**config.mk**
```make
export PLATFORM = ihp-sg13g2
export DESIGN_NAME = uart_tx_framer
export DESIGN_NICKNAME = d
export VERILOG_FILES = /design/src/rtl/uart_pkg.sv /design/src/rtl/uart_tx_line_mux.sv /design/src/rtl/uart_tx_framer.sv
export SDC_FILE = /design/constraint.sdc
export NUM_CORES = 1
export LEC_CHECK = 0
export ABC_AREA = 0
export ABC_CLOCK_PERIOD_IN_PS = 2780
export BUFFER_PORTS_ARGS = -buffer_cell sg13g2_buf_4
export CAP_MARGIN = 30
export CORE_MARGIN = 20
export CORE_UTILIZATION = 30
export CTS_BUF_LIST = sg13g2_buf_4 sg13g2_buf_8
export DETAILED_ROUTE_END_ITERATION = 10
export SKIP_LAST_GASP = 1
export SYNTH_ARGS = -nofsm -noshare
export SYNTH_HDL_FRONTEND = slang
export SYNTH_SLANG_ARGS = --single-unit
```
**constraint.sdc**
```tcl
create_clock -name clk -period 2.78 [get_ports clk]
set_input_delay 0.556 -clock clk [delete_from_list [all_inputs] [get_ports clk]]
set_output_delay 0.556 -clock clk [all_outputs]
set_load 0.02 [all_outputs]
```
**src/rtl/uart_pkg.sv**
```systemverilog
// Shared types and line-level constants for the UART transmit framer.
package uart_pkg;

  typedef enum logic [2:0] {
    IDLE,
    START,
    DATA,
    PARITY,
    STOP
  } tx_state_t;

  typedef enum logic [2:0] {
    SEL_IDLE,
    SEL_START,
    SEL_DATA,
    SEL_PARITY,
    SEL_STOP
  } line_sel_t;

  localparam logic UART_IDLE_BIT  = 1'b1;
  localparam logic UART_START_BIT = 1'b0;
  localparam logic UART_STOP_BIT  = 1'b1;

endpackage

```
**src/rtl/uart_tx_line_mux.sv**
```systemverilog
// Registered serial-line driver: picks idle/start/data/parity/stop level, updates only on baud_tick.
module uart_tx_line_mux
  import uart_pkg::*;
(
  input  logic      clk,
  input  logic      reset_n,
  input  logic      tick,
  input  line_sel_t sel,
  input  logic      data_bit,
  input  logic      parity_bit,
  output logic      line
);

  logic line_next;

  always_comb begin
    line_next = UART_IDLE_BIT;
    case (sel)
      SEL_IDLE:   line_next = UART_IDLE_BIT;
      SEL_START:  line_next = UART_START_BIT;
      SEL_DATA:   line_next = data_bit;
      SEL_PARITY: line_next = parity_bit;
      SEL_STOP:   line_next = UART_STOP_BIT;
      default:    line_next = UART_IDLE_BIT;
    endcase
  end

  always_ff @(posedge clk) begin
    if (!reset_n) begin
      line <= UART_IDLE_BIT;
    end else if (tick) begin
      line <= line_next;
    end
  end

endmodule

```
**src/rtl/uart_tx_framer.sv**
```systemverilog
// UART transmit framer: one-deep holding register, start/data/parity/stop sequencing on baud_tick.
module uart_tx_framer
  import uart_pkg::*;
#(
  parameter int DATA_WIDTH = 8,
  parameter int CNT_W      = $clog2(DATA_WIDTH)
) (
  input  logic                  clk,
  input  logic                  reset_n,
  input  logic                  baud_tick,
  input  logic                  tx_valid,
  output logic                  tx_ready,
  input  logic [DATA_WIDTH-1:0] tx_data,
  input  logic                  parity_en,
  input  logic                  parity_odd,
  input  logic                  two_stop,
  output logic                  tx_serial,
  output logic                  tx_busy,
  output logic                  tx_done
);

  tx_state_t             state;
  tx_state_t             state_next;
  line_sel_t             line_sel;
  logic [DATA_WIDTH-1:0] hold_data;
  logic                  hold_full;
  logic [DATA_WIDTH-1:0] shift;
  logic [CNT_W-1:0]      bit_cnt;
  logic                  stop_cnt;
  logic                  par_acc;
  logic                  cfg_parity_en;
  logic                  cfg_parity_odd;
  logic                  cfg_two_stop;
  logic                  accept;
  logic                  load;
  logic                  frame_end;
  logic                  last_bit;
  logic                  shift_en;

  assign tx_ready = !hold_full;
  assign tx_busy  = (state != IDLE);
  assign accept   = tx_valid && !hold_full;
  assign last_bit = (bit_cnt == CNT_W'(DATA_WIDTH - 1));
  // Each data bit leaves shift[0] on the tick that starts its period.
  assign shift_en = baud_tick && ((state == START) || (state == DATA && !last_bit));

  always_comb begin
    state_next = state;
    line_sel   = SEL_IDLE;
    load       = 1'b0;
    frame_end  = 1'b0;
    case (state)
      IDLE: begin
        if (baud_tick && hold_full) begin
          load       = 1'b1;
          state_next = START;
          line_sel   = SEL_START;
        end
      end
      START: begin
        if (baud_tick) begin
          state_next = DATA;
          line_sel   = SEL_DATA;
        end
      end
      DATA: begin
        if (baud_tick) begin
          if (!last_bit) begin
            line_sel = SEL_DATA;
          end else if (cfg_parity_en) begin
            state_next = PARITY;
            line_sel   = SEL_PARITY;
          end else begin
            state_next = STOP;
            line_sel   = SEL_STOP;
          end
        end
      end
      PARITY: begin
        if (baud_tick) begin
          state_next = STOP;
          line_sel   = SEL_STOP;
        end
      end
      STOP: begin
        if (baud_tick) begin
          if (cfg_two_stop && !stop_cnt) begin
            line_sel = SEL_STOP;
          end else begin
            frame_end = 1'b1;
            if (hold_full) begin
              load       = 1'b1;
              state_next = START;
              line_sel   = SEL_START;
            end else begin
              state_next = IDLE;
              line_sel   = SEL_IDLE;
            end
          end
        end
      end
      default: state_next = IDLE;
    endcase
  end

  always_ff @(posedge clk) begin
    if (!reset_n) begin
      state     <= IDLE;
      hold_full <= 1'b0;
      bit_cnt   <= '0;
      stop_cnt  <= 1'b0;
      tx_done   <= 1'b0;
    end else begin
      state   <= state_next;
      tx_done <= frame_end;
      if (load) begin
        hold_full <= 1'b0;
      end else if (accept) begin
        hold_full <= 1'b1;
      end
      if (baud_tick && state == START) begin
        bit_cnt <= '0;
      end else if (baud_tick && state == DATA && !last_bit) begin
        bit_cnt <= bit_cnt + CNT_W'(1);
      end
      if (state_next == STOP && state != STOP) begin
        stop_cnt <= 1'b0;
      end else if (baud_tick && state == STOP) begin
        stop_cnt <= 1'b1;
      end
    end
  end

  // Datapath: word buffer, shifter, running parity and per-frame config snapshot.
  always_ff @(posedge clk) begin
    if (accept) begin
      hold_data <= tx_data;
    end
    if (load) begin
      shift          <= hold_data;
      par_acc        <= 1'b0;
      cfg_parity_en  <= parity_en;
      cfg_parity_odd <= parity_odd;
      cfg_two_stop   <= two_stop;
    end else if (shift_en) begin
      shift   <= shift >> 1;
      par_acc <= par_acc ^ shift[0];
    end
  end

  uart_tx_line_mux u_line_mux (
    .clk        (clk),
    .reset_n    (reset_n),
    .tick       (baud_tick),
    .sel        (line_sel),
    .data_bit   (shift[0]),
    .parity_bit (par_acc ^ cfg_parity_odd),
    .line       (tx_serial)
  );

endmodule

```
# Yosys cells after proc, flatten, opt, wreduce, memory -nomap -nowiden
# Index checks and enable logic that the tools add are counted.
# op_classes
add_sub_neg	1
n_eq_ne	10
muxes	27
bitwise_logic	3
n_reduce_logical	21
# ops
cell	n
2-to-1 mux 3 bit	13
one-hot mux 3 bit (5 select lines)	2
2-to-1 mux 8 bit	2
equality test 3 x 2 -> 1 bit (second input constant)	4
logical AND 1 bit	10
equality test 3 bit (second input constant)	3
2-to-1 mux 1 bit	7
equality test 3 x 1 -> 1 bit (second input constant)	2
OR reduction 2 bit	3
adder 3 x 1 -> 3 bit (second input constant)	1
logical NOT 1 bit	3
logical NOT 3 bit	1
!= test 3 bit (second input constant)	1
one-hot mux 1 bit (3 select lines)	1
AND reduction 3 bit	1
nonzero test 3 bit	1
2-to-1 mux 2 bit	1
one-hot mux 1 bit (2 select lines)	1
nonzero test 2 bit	1
XOR 1 bit	2
logical OR 1 bit	1
NOT 1 bit	1
# word_totals
ff_bits	30
inputBits	15
out_inout_bits	4

# Longest topological paths before layout
# Gate-level depths: netlist of run 1.
# depth
word_depth	8
ltp_mapped	6

# By module
# From an unflattened synthesis of run 1, not the netlist that was laid out.
# unflattened
cells_unflattened	163
area_unflattened_um2	2772.1
# modules_own_cells
module	n_inst	cells_per_inst	area_per_inst_um2	seq_area_each_um2
uart_tx_framer	1	154	2645.1	1420.7
uart_tx_line_mux	1	9	127.0	49.0

# Worst setup path after synthesis of run 1
# No wires, ideal clock.
# synth_path
kind	input to register
start	in baud_tick
end	reg shift[0]
t_arrival_ps	1186
t_required_ps	2658
path_slack_ps	1472
path_stages	5
path_buffers	0
path_cell_list	nor2b_2 and2_1 nor2_2 mux2_1 mux2_1
# synth_between
elab_chain_len	4
elab_cells_between_ends	7
# synth_lines
item	line_no	text
start: declaration	uart_tx_framer.sv:10	input logic baud_tick,
logical AND 1 bit	uart_tx_framer.sv:54	if (baud_tick && hold_full) begin
2-to-1 mux 1 bit	uart_tx_framer.sv:54	
one-hot mux 1 bit (2 select lines)	uart_tx_framer.sv:52	case (state)
2-to-1 mux 8 bit / nonzero test 2 bit (equally long branches)	-	
end signal: assignment	uart_tx_framer.sv:140	shift <= hold_data;
end signal: assignment	uart_tx_framer.sv:146	shift <= shift >> 1;
end: declaration	uart_tx_framer.sv:27	logic [DATA_WIDTH-1:0] shift;
# Several ways; a longest one is shown, not always the timed one.
# A chain may end at the register's enable or synchronous reset.

# Final worst setup path of run 1
# layout_path
start	in baud_tick
end	reg shift[1]
# The elaborated chain is that of the path after synthesis.

==> results of run 1 <==
-- per-stage QoR --
stage | cells | area (um^2) | util (%)
after CTS | 180 | 3140 | 39.4
after global routing | 180 | 3140 | 39.4
after floorplan | 152 | 2770 | -
after global placement | 169 | 3000 | 37.7
final | 180 | 3140 | 39.4
after detailed placement | 169 | 3000 | 37.7
-- final timing paths --
path,startpoint,to,depth (start not counted)
setup / recovery,baud_tick,shift[1],7
hold / removal,stop_cnt,stop_cnt,2
setup reg to reg,state[0],shift[3],4
hold reg to reg,stop_cnt,stop_cnt,2
-- cell families after synthesis --
logic type,count (synthesis)
XOR/XNOR,2
other,1
buffers and inverters,9
flip-flops,30
AO/OA/AOI/OAI,14
multiplexers,24
AND/OR/NAND/NOR,43
-- registers in the layout, indices dropped and copies added, names as in the netlist --
signal,count
cfg_parity_en,1
state,3
hold_full,1
bit_cnt,3
stop_cnt,1
shift,8
u_line_mux.line,1
cfg_two_stop,1
tx_done,1
par_acc,1
cfg_parity_odd,1
hold_data,8
-- per-layer routing --
metal	wire, um	track usage (%)	vias up
Metal5	0	0	-
Metal4	21	0	0
Metal3	1740	5.79	2
Metal2	2040	7.75	387
Metal1	-	-	537
-- power by group through the flow --
| stage | Sequential [W] | Clock (W) | Combinational [W] |
|---|---|---|---|
| floorplan | 0.000725 | 0 | 0.000104 |
| global placement | 0.000737 | 0 | 0.000127 |
| detailed placement | 0.000739 | 0 | 0.000131 |
| CTS | 0.000734 | 0.000229 | 0.000133 |
| global route | 0.000740 | 0.000245 | 0.000145 |
| finish | 0.000732 | 0.000219 | 0.000131 |
-- cell type report --
class | count | area [um^2]
sequential | 30 | 1470
clock inverter | 2 | 10.9
fill | 496 | 4830
tie | 30 | 218
inverter | 5 | 27.2
clock buffer | 9 | 131
multi-input combinational | 83 | 1010
timing repair buffer | 21 | 283
-- cell usage in the layout (no fill, tap or decap), drive strengths merged, types with 5 or more instances in the layout --
cell,count
tiehi,30
nor2,12
mux2,24
dfrbpq,30
o21ai,7
inv,7
and2,5
buf,30
-- worst max-delay path, cell delays in order --
cell     delay (ns)
buf_4          0.06
buf_1          0.13
nor2b_2        0.12
and2_1         0.11
nor2_2         0.21
mux2_1         0.21
mux2_1         0.11
==> impl_summary.log, run 1 <==
INFO  metric peak_vdd_ir = 2280 uV
INFO  metric numPortBuffers = 18
INFO  metric power_frac_seq = 67.6%
INFO  metric setup.worst_path.start_class = primary input
INFO  metric postCtsSetupBuffers = 0
INFO  metric floorplan.io_pins = 19
INFO  metric tot_gr_track_use = 3.33%
INFO  metric fp-row-count = 23
INFO  metric fanout_violations = 0
INFO  metric cts.clk_slew.worst_paths = 0.04 ns
INFO  metric cts_buffers = 9
INFO  metric ys.warnings.count = 1
INFO  metric timing.setup.tns = 0 ns
INFO  metric wl = 3810 um
INFO  metric ff2ff_setup_slack = 1.54 ns
INFO  metric critPathCaptureType = flip-flop
INFO  metric mappedNetlistArea = 2550 um^2
INFO  metric cellPowerDensity = 344 nW/um^2
INFO  metric p_total = 0.00108 W
INFO  metric placement.setup.worst_slack = 1.14 ns
INFO  metric chipWidth = 132 um
INFO  metric core_area = 7970 um^2
INFO  metric drt_iter0_drc = 29
INFO  metric timing.critical_path.arrival = 1.51 ns
INFO  metric power.leakage = 317 nW
INFO  metric clkPwrFrac = 20.2%
INFO  metric final_antenna_net_count = 0
INFO  metric wire_length_of_the_first_global_routing_pass = 6170 um
INFO  metric maxSlewHeadroom = 87.1%
INFO  metric drv_cap = 0
INFO  metric swShare = 16.4%
INFO  metric fin_hold_ws = 0.302 ns
INFO  metric count_of_nets_after_finishing = 195
INFO  metric count_leader_synth = dfrbpq_1
INFO  metric cts-hold-fix-buffers = 0
INFO  metric num_antenna_cells = 0
INFO  metric netlist_top_cells_area = dfrbpq_1 (58%), mux2_1 (17%), nor2_1 (3.1%), o21ai_1 (2.5%), and2_1 (1.8%)
INFO  metric synth_top_area_share = 57.5%
INFO  metric synth-compound-area-share = 5.32%
INFO  metric number_of_antenna_violations_at_the_first_check_in_global_routing = 0
INFO  metric cts.root.buffer_cell = buf_4
INFO  metric path_class = primary input to flip-flop
INFO  metric clock_skew = 0.00257 ns
INFO  metric synth_xor_xnor_area_share = 1.14%
INFO  metric cts_tree = done
INFO  metric yosys_most_used_dff = dfrbpq_1
INFO  metric post_route_cells_drive_above_1_share = 16.7%
INFO  metric routed_via_density = 5.14
INFO  metric minimum_setup_slack_in_the_final_design = 1.37 ns
INFO  metric setup-violations-final = 0
INFO  metric tritoncts_num_sinks = 30
INFO  metric grt_max_degree = 9
INFO  metric flow.area_growth_from_synthesis = 23.1%
INFO  metric timing_worst_slew_pin_value = 0.324 ns
INFO  metric cts_htree_levels = 3
INFO  metric basic_gate_share_of_the_synthesized_area_counting_and_or_nand_and_nor_cells = 15.8%
INFO  metric main_combinational_cell_family_by_area_after_synthesis = multiplexers
INFO  metric rsz0062_at_grt = false
INFO  metric synth.top_cells.by_count = dfrbpq_1 (30), mux2_1 (24), nor2_1 (11)
INFO  metric synthDominantAreaCellType = dfrbpq_1
INFO  metric synth_sequential_area_ratio = 57.5%
INFO  metric run_status = complete, no violations
INFO  metric max-clock-path-buffers = 2
INFO  metric avgRoutedWirePerCell = 21.2 um
INFO  metric worst_min_path_class = flip-flop to flip-flop
INFO  metric post_cts_resized = 0
INFO  metric flop_and_latch_count_out_of_synthesis = 30
INFO  metric insertion_delay = 0.21 ns
INFO  metric netlist_instances = 123
INFO  metric avgSynthCellArea = 20.8 um^2
INFO  metric worst_path_required_time = 2.88 ns
INFO  metric detailed_place_hpwl = 2930 um
INFO  metric shortest_clock_period_the_worst_path_allows_after_layout = 1.41 ns
INFO  metric drtPass1Iterations = 4
INFO  metric fmaxAchievable = 708 MHz
INFO  metric report.final.hold_viol_count = 0
INFO  metric post-route-period-util = 50.8%
INFO  metric final_max_slew_viol_count = 0
INFO  metric combPwrFrac = 12.1%
INFO  metric power.internal = 0.000904 W
INFO  metric drt_drc_violations_left = 0
INFO  metric starting_utilization_of_the_core_area = 32.1%
INFO  metric grt_pass1_vias = 1,019
INFO  metric cp_max_fo = 8
INFO  metric grt_remaining_overflow = 0
INFO  metric finalWeightedCongestion = 0.486
INFO  metric vias = 926
INFO  metric yosys-mux-area-fraction = 17.0%
INFO  metric die-height = 132 um
INFO  metric die_area = 17,500 um^2
INFO  metric synth_cell_type_count = 26
INFO  metric power_switching = 0.000177 W
INFO  metric tap-cell-count = 0
Power figures use the tool's default switching activity.
==> run 2, diff against run 1 <==
- ABC_CLOCK_PERIOD_IN_PS: 2780 -> 1250
- clock period: 2.78 -> 1.25 ns (I/O delays scaled with it)
==> run 2 against run 1 <==
Effect of this change: clock skew rose by 0.00053 ns; combinational power increased by 120%; first-iteration DRC count is 28% higher; die area stayed put; worst hold slack got worse by 0.11 ns; core utilization grew 0.57 points; sequential power is 120% higher; critical path depth is 3 lower; design area increased by 1.4%; critical path type is now flip-flop to flip-flop; critical endpoint is now shift[6]; largest power group unchanged.
==> impl_summary.log, run 2 (synthesis gave the netlist of run 1 again) <==
INFO  metric run_status = complete, no violations
INFO  metric die-height = 132 um (unchanged)
INFO  metric worst_path_required_time = 1.35 ns (-1.53 ns)
INFO  metric tap-cell-count = 0 (unchanged)
INFO  metric die_area = 17,500 um^2 (unchanged)
INFO  metric placement.setup.worst_slack = 0.0749 ns (-1.06 ns)
INFO  metric cts.clk_slew.worst_paths = 0.04 ns (about the same)
INFO  metric shortest_clock_period_the_worst_path_allows_after_layout = 1.12 ns
INFO  metric post_route_cells_drive_above_1_share = 16.8% (+0.18 points)
INFO  metric biggestRegsByFlops = hold_data (8), shift (8)
INFO  metric worst_min_path_class = primary input to flip-flop
INFO  metric tot_gr_track_use = 3.40% (+0.070 points)
INFO  metric wirelength_metal2 = 2140 um (+4.8%)
INFO  metric cts_htree_levels = 3 (unchanged)
INFO  metric grt_remaining_overflow = 0 (unchanged)
INFO  metric cts_tree = done
INFO  metric flow.area_growth_from_synthesis = 24.9%
INFO  metric detailed_place_hpwl = 2910 um (-0.90%)
INFO  metric critPathCaptureType = flip-flop
INFO  metric path_class = flip-flop to flip-flop
INFO  metric maxSlewHeadroom = 90.8% (+3.7 points)
INFO  metric postCtsSetupBuffers = 0 (unchanged)
INFO  metric report.final.hold_viol_count = 0 (unchanged)
INFO  metric drtPass1Iterations = 3 (-1)
INFO  metric numPortBuffers = 18 (unchanged)
INFO  metric layout.cells.most_common_list = dfrbpq_1 (30), tiehi (30), buf_4 (27)
INFO  metric timing.setup.tns = 0 ns (unchanged)
INFO  metric setup-violations-final = 0 (unchanged)
INFO  metric cts_buffers = 9 (unchanged)
INFO  metric drt_drc_violations_left = 0 (unchanged)
INFO  metric avgRoutedWirePerCell = 20.8 um (-1.5%)
INFO  metric cellPowerDensity = 754 nW/um^2 (+120%)
INFO  metric vias = 919 (-0.76%)
INFO  metric cp_max_fo = 8 (unchanged)
INFO  metric core_area = 7970 um^2 (unchanged)
INFO  metric final_antenna_net_count = 0 (unchanged)
INFO  metric post-route-period-util = 89.3%
INFO  metric max-clock-path-buffers = 2 (unchanged)
INFO  metric starting_utilization_of_the_core_area = 32.1% (unchanged)
INFO  metric drv_cap = 0 (unchanged)
INFO  metric metal4_wirelength = 0 um (-100%)
INFO  metric wl = 3830 um (+0.68%)
INFO  metric grt_max_degree = 9 (unchanged)
INFO  metric count_of_nets_after_finishing = 199 (+2.1%)
INFO  metric floorplan.io_pins = 19 (unchanged)
INFO  metric grt_pass1_vias = 1,007 (-1.2%)
INFO  metric setup.worst_path.start_class = flip-flop
INFO  metric fanout_violations = 0 (unchanged)
INFO  metric cpPeakStageDelay = 0.23 ns (+0.02 ns)
INFO  metric critical_path.slowest_cell = dfrbpq_1
INFO  metric timing.critical_path.cells = nor2_1 > nand4_1 > buf_1 > mux2_1
INFO  metric num_antenna_cells = 0 (unchanged)
INFO  metric timing_worst_slew_pin_value = 0.231 ns (-0.0926 ns)
INFO  metric wire_length_of_the_first_global_routing_pass = 6240 um (+1.2%)
INFO  metric metal3_wirelength = 1690 um (-3.0%)
INFO  metric rsz0062_at_grt = false
INFO  metric routed_via_density = 4.99 (-2.9%)
INFO  metric number_of_antenna_violations_at_the_first_check_in_global_routing = 0 (unchanged)
INFO  metric fp-row-count = 23 (unchanged)
INFO  metric timing.critical_path.arrival = 1.22 ns (-0.29 ns)
INFO  metric peak_vdd_ir = 3400 uV (+49%)
INFO  metric final_core_util = 40.0% (+0.57 points)
INFO  metric insertion_delay = 0.22 ns (about the same)
INFO  metric clock_skew = 0.00309 ns (+0.000527 ns)
INFO  metric cts.root.buffer_cell = buf_4
INFO  metric finalWeightedCongestion = 0.481 (-1.0%)
INFO  metric power.leakage = 310 nW (-2.2%)
INFO  metric post_cts_resized = 0 (unchanged)
INFO  metric fmaxAchievable = 896 MHz
INFO  metric final_max_slew_viol_count = 0 (unchanged)
INFO  metric chipWidth = 132 um (unchanged)
INFO  metric tritoncts_num_sinks = 30 (unchanged)
INFO  metric cts-hold-fix-buffers = 0 (unchanged)
INFO  metric p_total = 0.00241 W (+120%)
INFO  metric drt_iter0_drc = 37 (+28%)
INFO  metric minimum_setup_slack_in_the_final_design = 0.134 ns (-1.23 ns)
==> run 2: cell types whose count changed in the layout (fill, tap and decap cells not counted) <==
cell   change
buf_1      +3
buf_8      +1
==> run 2: routing by layer <==
| metal | track usage [%] | share of wire [%] | vias up |
|---|---|---|---|
| Metal1 | - | - | 546 |
| Metal5 | 0 | 0 | - |
| Metal3 | 5.77 | 44 | 0 |
| Metal4 | 0 | 0 | 0 |
| Metal2 | 8.10 | 56 | 373 |
==> run 2: worst max-delay path, delay by kind of cell (launching register included) <==
family,cells,cell delay (ns)
buffers and inverters,1,0.20
flip-flops,1,0.23
multiplexers,1,0.16
AND/OR/NAND/NOR,2,0.41
==> run 2: final cells by class <==
cell class / count / area, um^2
inverters: 5 / 27.2
fillers: 511 / 4780
multi-input cells: 83 / 1010
flip-flops and latches: 30 / 1470
clock buffers: 9 / 131
repair buffers: 25 / 328
tie cells: 30 / 218
clock inverters: 2 / 10.9
==> run 2: power by group <==
| group | total, W | switching [W] | internal, W |
|---|---|---|---|
| combinational | 0.000292 | 0.0000941 | 0.000198 |
| clock | 0.000490 | 0.000223 | 0.000267 |
| sequential | 0.00162 | 0.0000739 | 0.00155 |
==> run 2: stage by stage <==
step | instance area, um^2 | hold slack (ns) | instances
floorplan | 2770 | 0.266 | 152
global placement | 3020 | 0.280 | 172
detailed placement | 3020 | 0.289 | 172
CTS | 3170 | 0.182 | 183
global route | 3190 | 0.178 | 184
finish | 3190 | 0.191 | 184
==> run 2: worst paths after layout <==
check        startpoint           end  slack [ns]  depth (start not counted)
max reg2reg    state[0]      shift[6]        0.13                          4
max            state[0]      shift[6]        0.13                          4
min reg2reg    shift[7]      shift[7]        0.30                          2
min          tx_data[7]  hold_data[7]        0.19                          3
==> run 3, diff against run 2 <==
- CELL_PAD_IN_SITES_DETAIL_PLACEMENT: not set -> 1
- CELL_PAD_IN_SITES_GLOBAL_PLACEMENT: not set -> 2
- PLACE_DENSITY_LB_ADDON: not set -> 0.1
==> run 3 against run 2 <==
Effect of this change: design area up 0.28%; clock skew down 0.0012 ns; sequential share of layout area down 0.13 points; non-clock buffer count up 1; core utilization up 0.11 points; worst hold slack better by 0.0081 ns.
==> impl_summary.log, run 3 (synthesis gave the netlist of run 1 again) <==
INFO  metric run_status = complete, no violations
INFO  metric wl = 4290 um (+12%)
INFO  metric cp_max_fo = 8 (unchanged)
INFO  metric post_route_cells_drive_above_1_share = 17.3% (+0.45 points)
INFO  metric drt_drc_violations_left = 0 (unchanged)
INFO  metric rsz0062_at_grt = false
INFO  metric layout.cells.most_common_list = dfrbpq_1 (30), tiehi (30), buf_4 (27)
INFO  metric tot_gr_track_use = 3.83% (+0.43 points)
INFO  metric final_max_slew_viol_count = 0 (unchanged)
INFO  metric vias = 974 (+6.0%)
INFO  metric crit-reg2reg-launch = bit_cnt[1]
INFO  metric flow.area_growth_from_synthesis = 25.2%
INFO  metric power.leakage = 298 nW (-4.1%)
INFO  metric timing_worst_slew_pin_value = 0.218 ns (-0.0133 ns)
INFO  metric crit_end = shift[5]
INFO  metric avgRoutedWirePerCell = 23.2 um (+11%)
INFO  metric cts_buffers = 9 (unchanged)
INFO  metric die_area = 17,500 um^2 (unchanged)
INFO  metric critPathBufInv = 1 (unchanged)
INFO  metric cpLargestDelayFamily = simple AND/OR/NAND/NOR gates
INFO  metric detailed_place.area = 3060 um^2 (+1.1%)
INFO  metric grt_max_degree = 9 (unchanged)
INFO  metric area_of_combinational_cells_with_multiple_inputs = 1010 um^2 (unchanged)
INFO  metric setup.worst_path.start = bit_cnt[1]
INFO  metric timing.setup.tns = 0 ns (unchanged)
INFO  metric drv_cap = 0 (unchanged)
INFO  metric critical_path.slowest_cell = dfrbpq_1
INFO  metric critPathCaptureType = flip-flop
INFO  metric setup.worst_path.start_class = flip-flop
INFO  metric worstRegToRegCells = 6 (+2)
INFO  metric chipWidth = 132 um (unchanged)
INFO  metric max-clock-path-buffers = 2 (unchanged)
INFO  metric cp.depth = 6 (+2)
INFO  metric peak_vdd_ir = 3750 uV (+10%)
INFO  metric rr_endpoint = shift[5]
INFO  metric num_antenna_cells = 0 (unchanged)
INFO  metric postCtsSetupBuffers = 0 (unchanged)
INFO  metric cts.root.buffer_cell = buf_4
INFO  metric tap-cell-count = 0 (unchanged)
INFO  metric fanout_violations = 0 (unchanged)
INFO  metric grt_pass1_vias = 1,098 (+9.0%)
INFO  metric drtPass1Iterations = 4 (+1)
INFO  metric cellPowerDensity = 756 nW/um^2 (+0.26%)
INFO  metric timing.critical_path.cells = nand3_1 > and4_2 > nor2_2 > buf_8 > mux2_1 > mux2_1
INFO  metric floorplan.io_pins = 19 (unchanged)
INFO  metric n_fill_cell = 559 (+9.4%)
INFO  metric count_of_nets_after_finishing = 200 (+0.50%)
INFO  metric tritoncts_num_sinks = 30 (unchanged)
INFO  metric fp-row-count = 23 (unchanged)
INFO  metric insertion_delay = 0.22 ns (about the same)
INFO  metric maxSlewHeadroom = 91.3% (+0.53 points)
INFO  metric worst_path_required_time = 1.35 ns (about the same)
INFO  metric wire_length_of_the_first_global_routing_pass = 7010 um (+12%)
INFO  metric crit_top_cell = mux2_1
INFO  metric biggestRegsByFlops = hold_data (8), shift (8)
INFO  metric core_area = 7970 um^2 (unchanged)
INFO  metric shortest_clock_period_the_worst_path_allows_after_layout = 1.10 ns (-0.0110 ns)
INFO  metric routed_via_density = 5.26 (+5.4%)
INFO  metric drt_iter0_drc = 51 (+38%)
INFO  metric layout_cell_area_excl_fill = 3200 um^2 (+0.28%)
INFO  metric clock_skew = 0.00190 ns (-0.00119 ns)
INFO  metric report.final.hold_viol_count = 0 (unchanged)
INFO  metric detailed_place_hpwl = 3380 um (+16%)
INFO  metric starting_utilization_of_the_core_area = 32.1% (unchanged)
INFO  metric post_cts_resized = 0 (unchanged)
INFO  metric final_antenna_net_count = 0 (unchanged)
INFO  metric register_area = 1470 um^2 (unchanged)
INFO  metric cpPeakStageDelay = 0.22 ns (about the same)
INFO  metric post-route-period-util = 88.4% (-0.88 points)
INFO  metric cts_htree_levels = 3 (unchanged)
INFO  metric grt_remaining_overflow = 0 (unchanged)
INFO  metric cts.clk_slew.worst_paths = 0.04 ns (about the same)
INFO  metric numPortBuffers = 18 (unchanged)
INFO  metric setup-violations-final = 0 (unchanged)
INFO  metric worst_min_path_class = primary input to flip-flop
INFO  metric cts_tree = done
INFO  metric cts-hold-fix-buffers = 0 (unchanged)
INFO  metric number_of_antenna_violations_at_the_first_check_in_global_routing = 0 (unchanged)
INFO  metric fmaxAchievable = 905 MHz (+1.0%)
INFO  metric final_core_util = 40.1% (+0.11 points)
INFO  metric path_class = flip-flop to flip-flop
INFO  metric timing.critical_path.arrival = 1.21 ns (about the same)
INFO  metric die-height = 132 um (unchanged)
INFO  metric fin_hold_ws = 0.199 ns (+0.00807 ns)
INFO  metric ff2ff_setup_slack = 0.15 ns (about the same)
INFO  metric finalWeightedCongestion = 0.492 (+2.4%)
-- run 3: cell count changes in the layout (fill, tap and decap cells not counted), sizes merged --
cell  delta
buf      +1
-- run 3: per-stage QoR --
stage               worst slack, ns  power, W  cells
global placement             0.0545   0.00194    174
finish                        0.145   0.00242    185
CTS                           0.127   0.00245    185
floorplan                     0.217   0.00184    152
detailed placement           0.0263   0.00195    174
global route                 0.0265   0.00253    185
-- run 3: worst register-to-register path, stage delays in order, from the launching register on --
cell and delay [ns]:
dfrbpq_1 0.22, nand3_1 0.15, and4_2 0.17, nor2_2 0.07
buf_8 0.10, mux2_1 0.16, mux2_1 0.13
-- run 3: metal layers --
metal   up-vias  part of all wire, %  routed length [um]  global-route usage [%]
Metal2      423                   53                2280                    9.15
Metal4        0                 0.37                  16                       0
Metal3        2                   47                2000                    6.47
Metal1      549                    -                   -                       -
Metal5        -                    0                   0                       0
-- run 3: power by group --
| group | internal, W | switching [W] |
|---|---|---|
| combinational | 0.000199 | 0.000100 |
| sequential | 0.00155 | 0.0000769 |
| clock | 0.000267 | 0.000226 |
-- run 3: worst min path at each step --
stage | end | slack, ns | startpoint | depth (start not counted)
floorplan | shift[7] | 0.27 | shift[7] | 2
global placement | shift[7] | 0.28 | shift[7] | 2
detailed placement | shift[7] | 0.28 | shift[7] | 2
CTS | hold_data[7] | 0.19 | tx_data[7] | 3
global route | hold_data[7] | 0.18 | tx_data[7] | 3
finish | hold_data[7] | 0.20 | tx_data[7] | 3
-- run 3: final cells by class --
type | instances | area share [%]
sequential | 30 | 45.9
multi-input combinational | 83 | 31.4
clock buffer | 9 | 4.08
tie | 30 | 6.81
clock inverter | 2 | 0.340
timing repair buffer | 26 | 10.6
inverter | 5 | 0.851
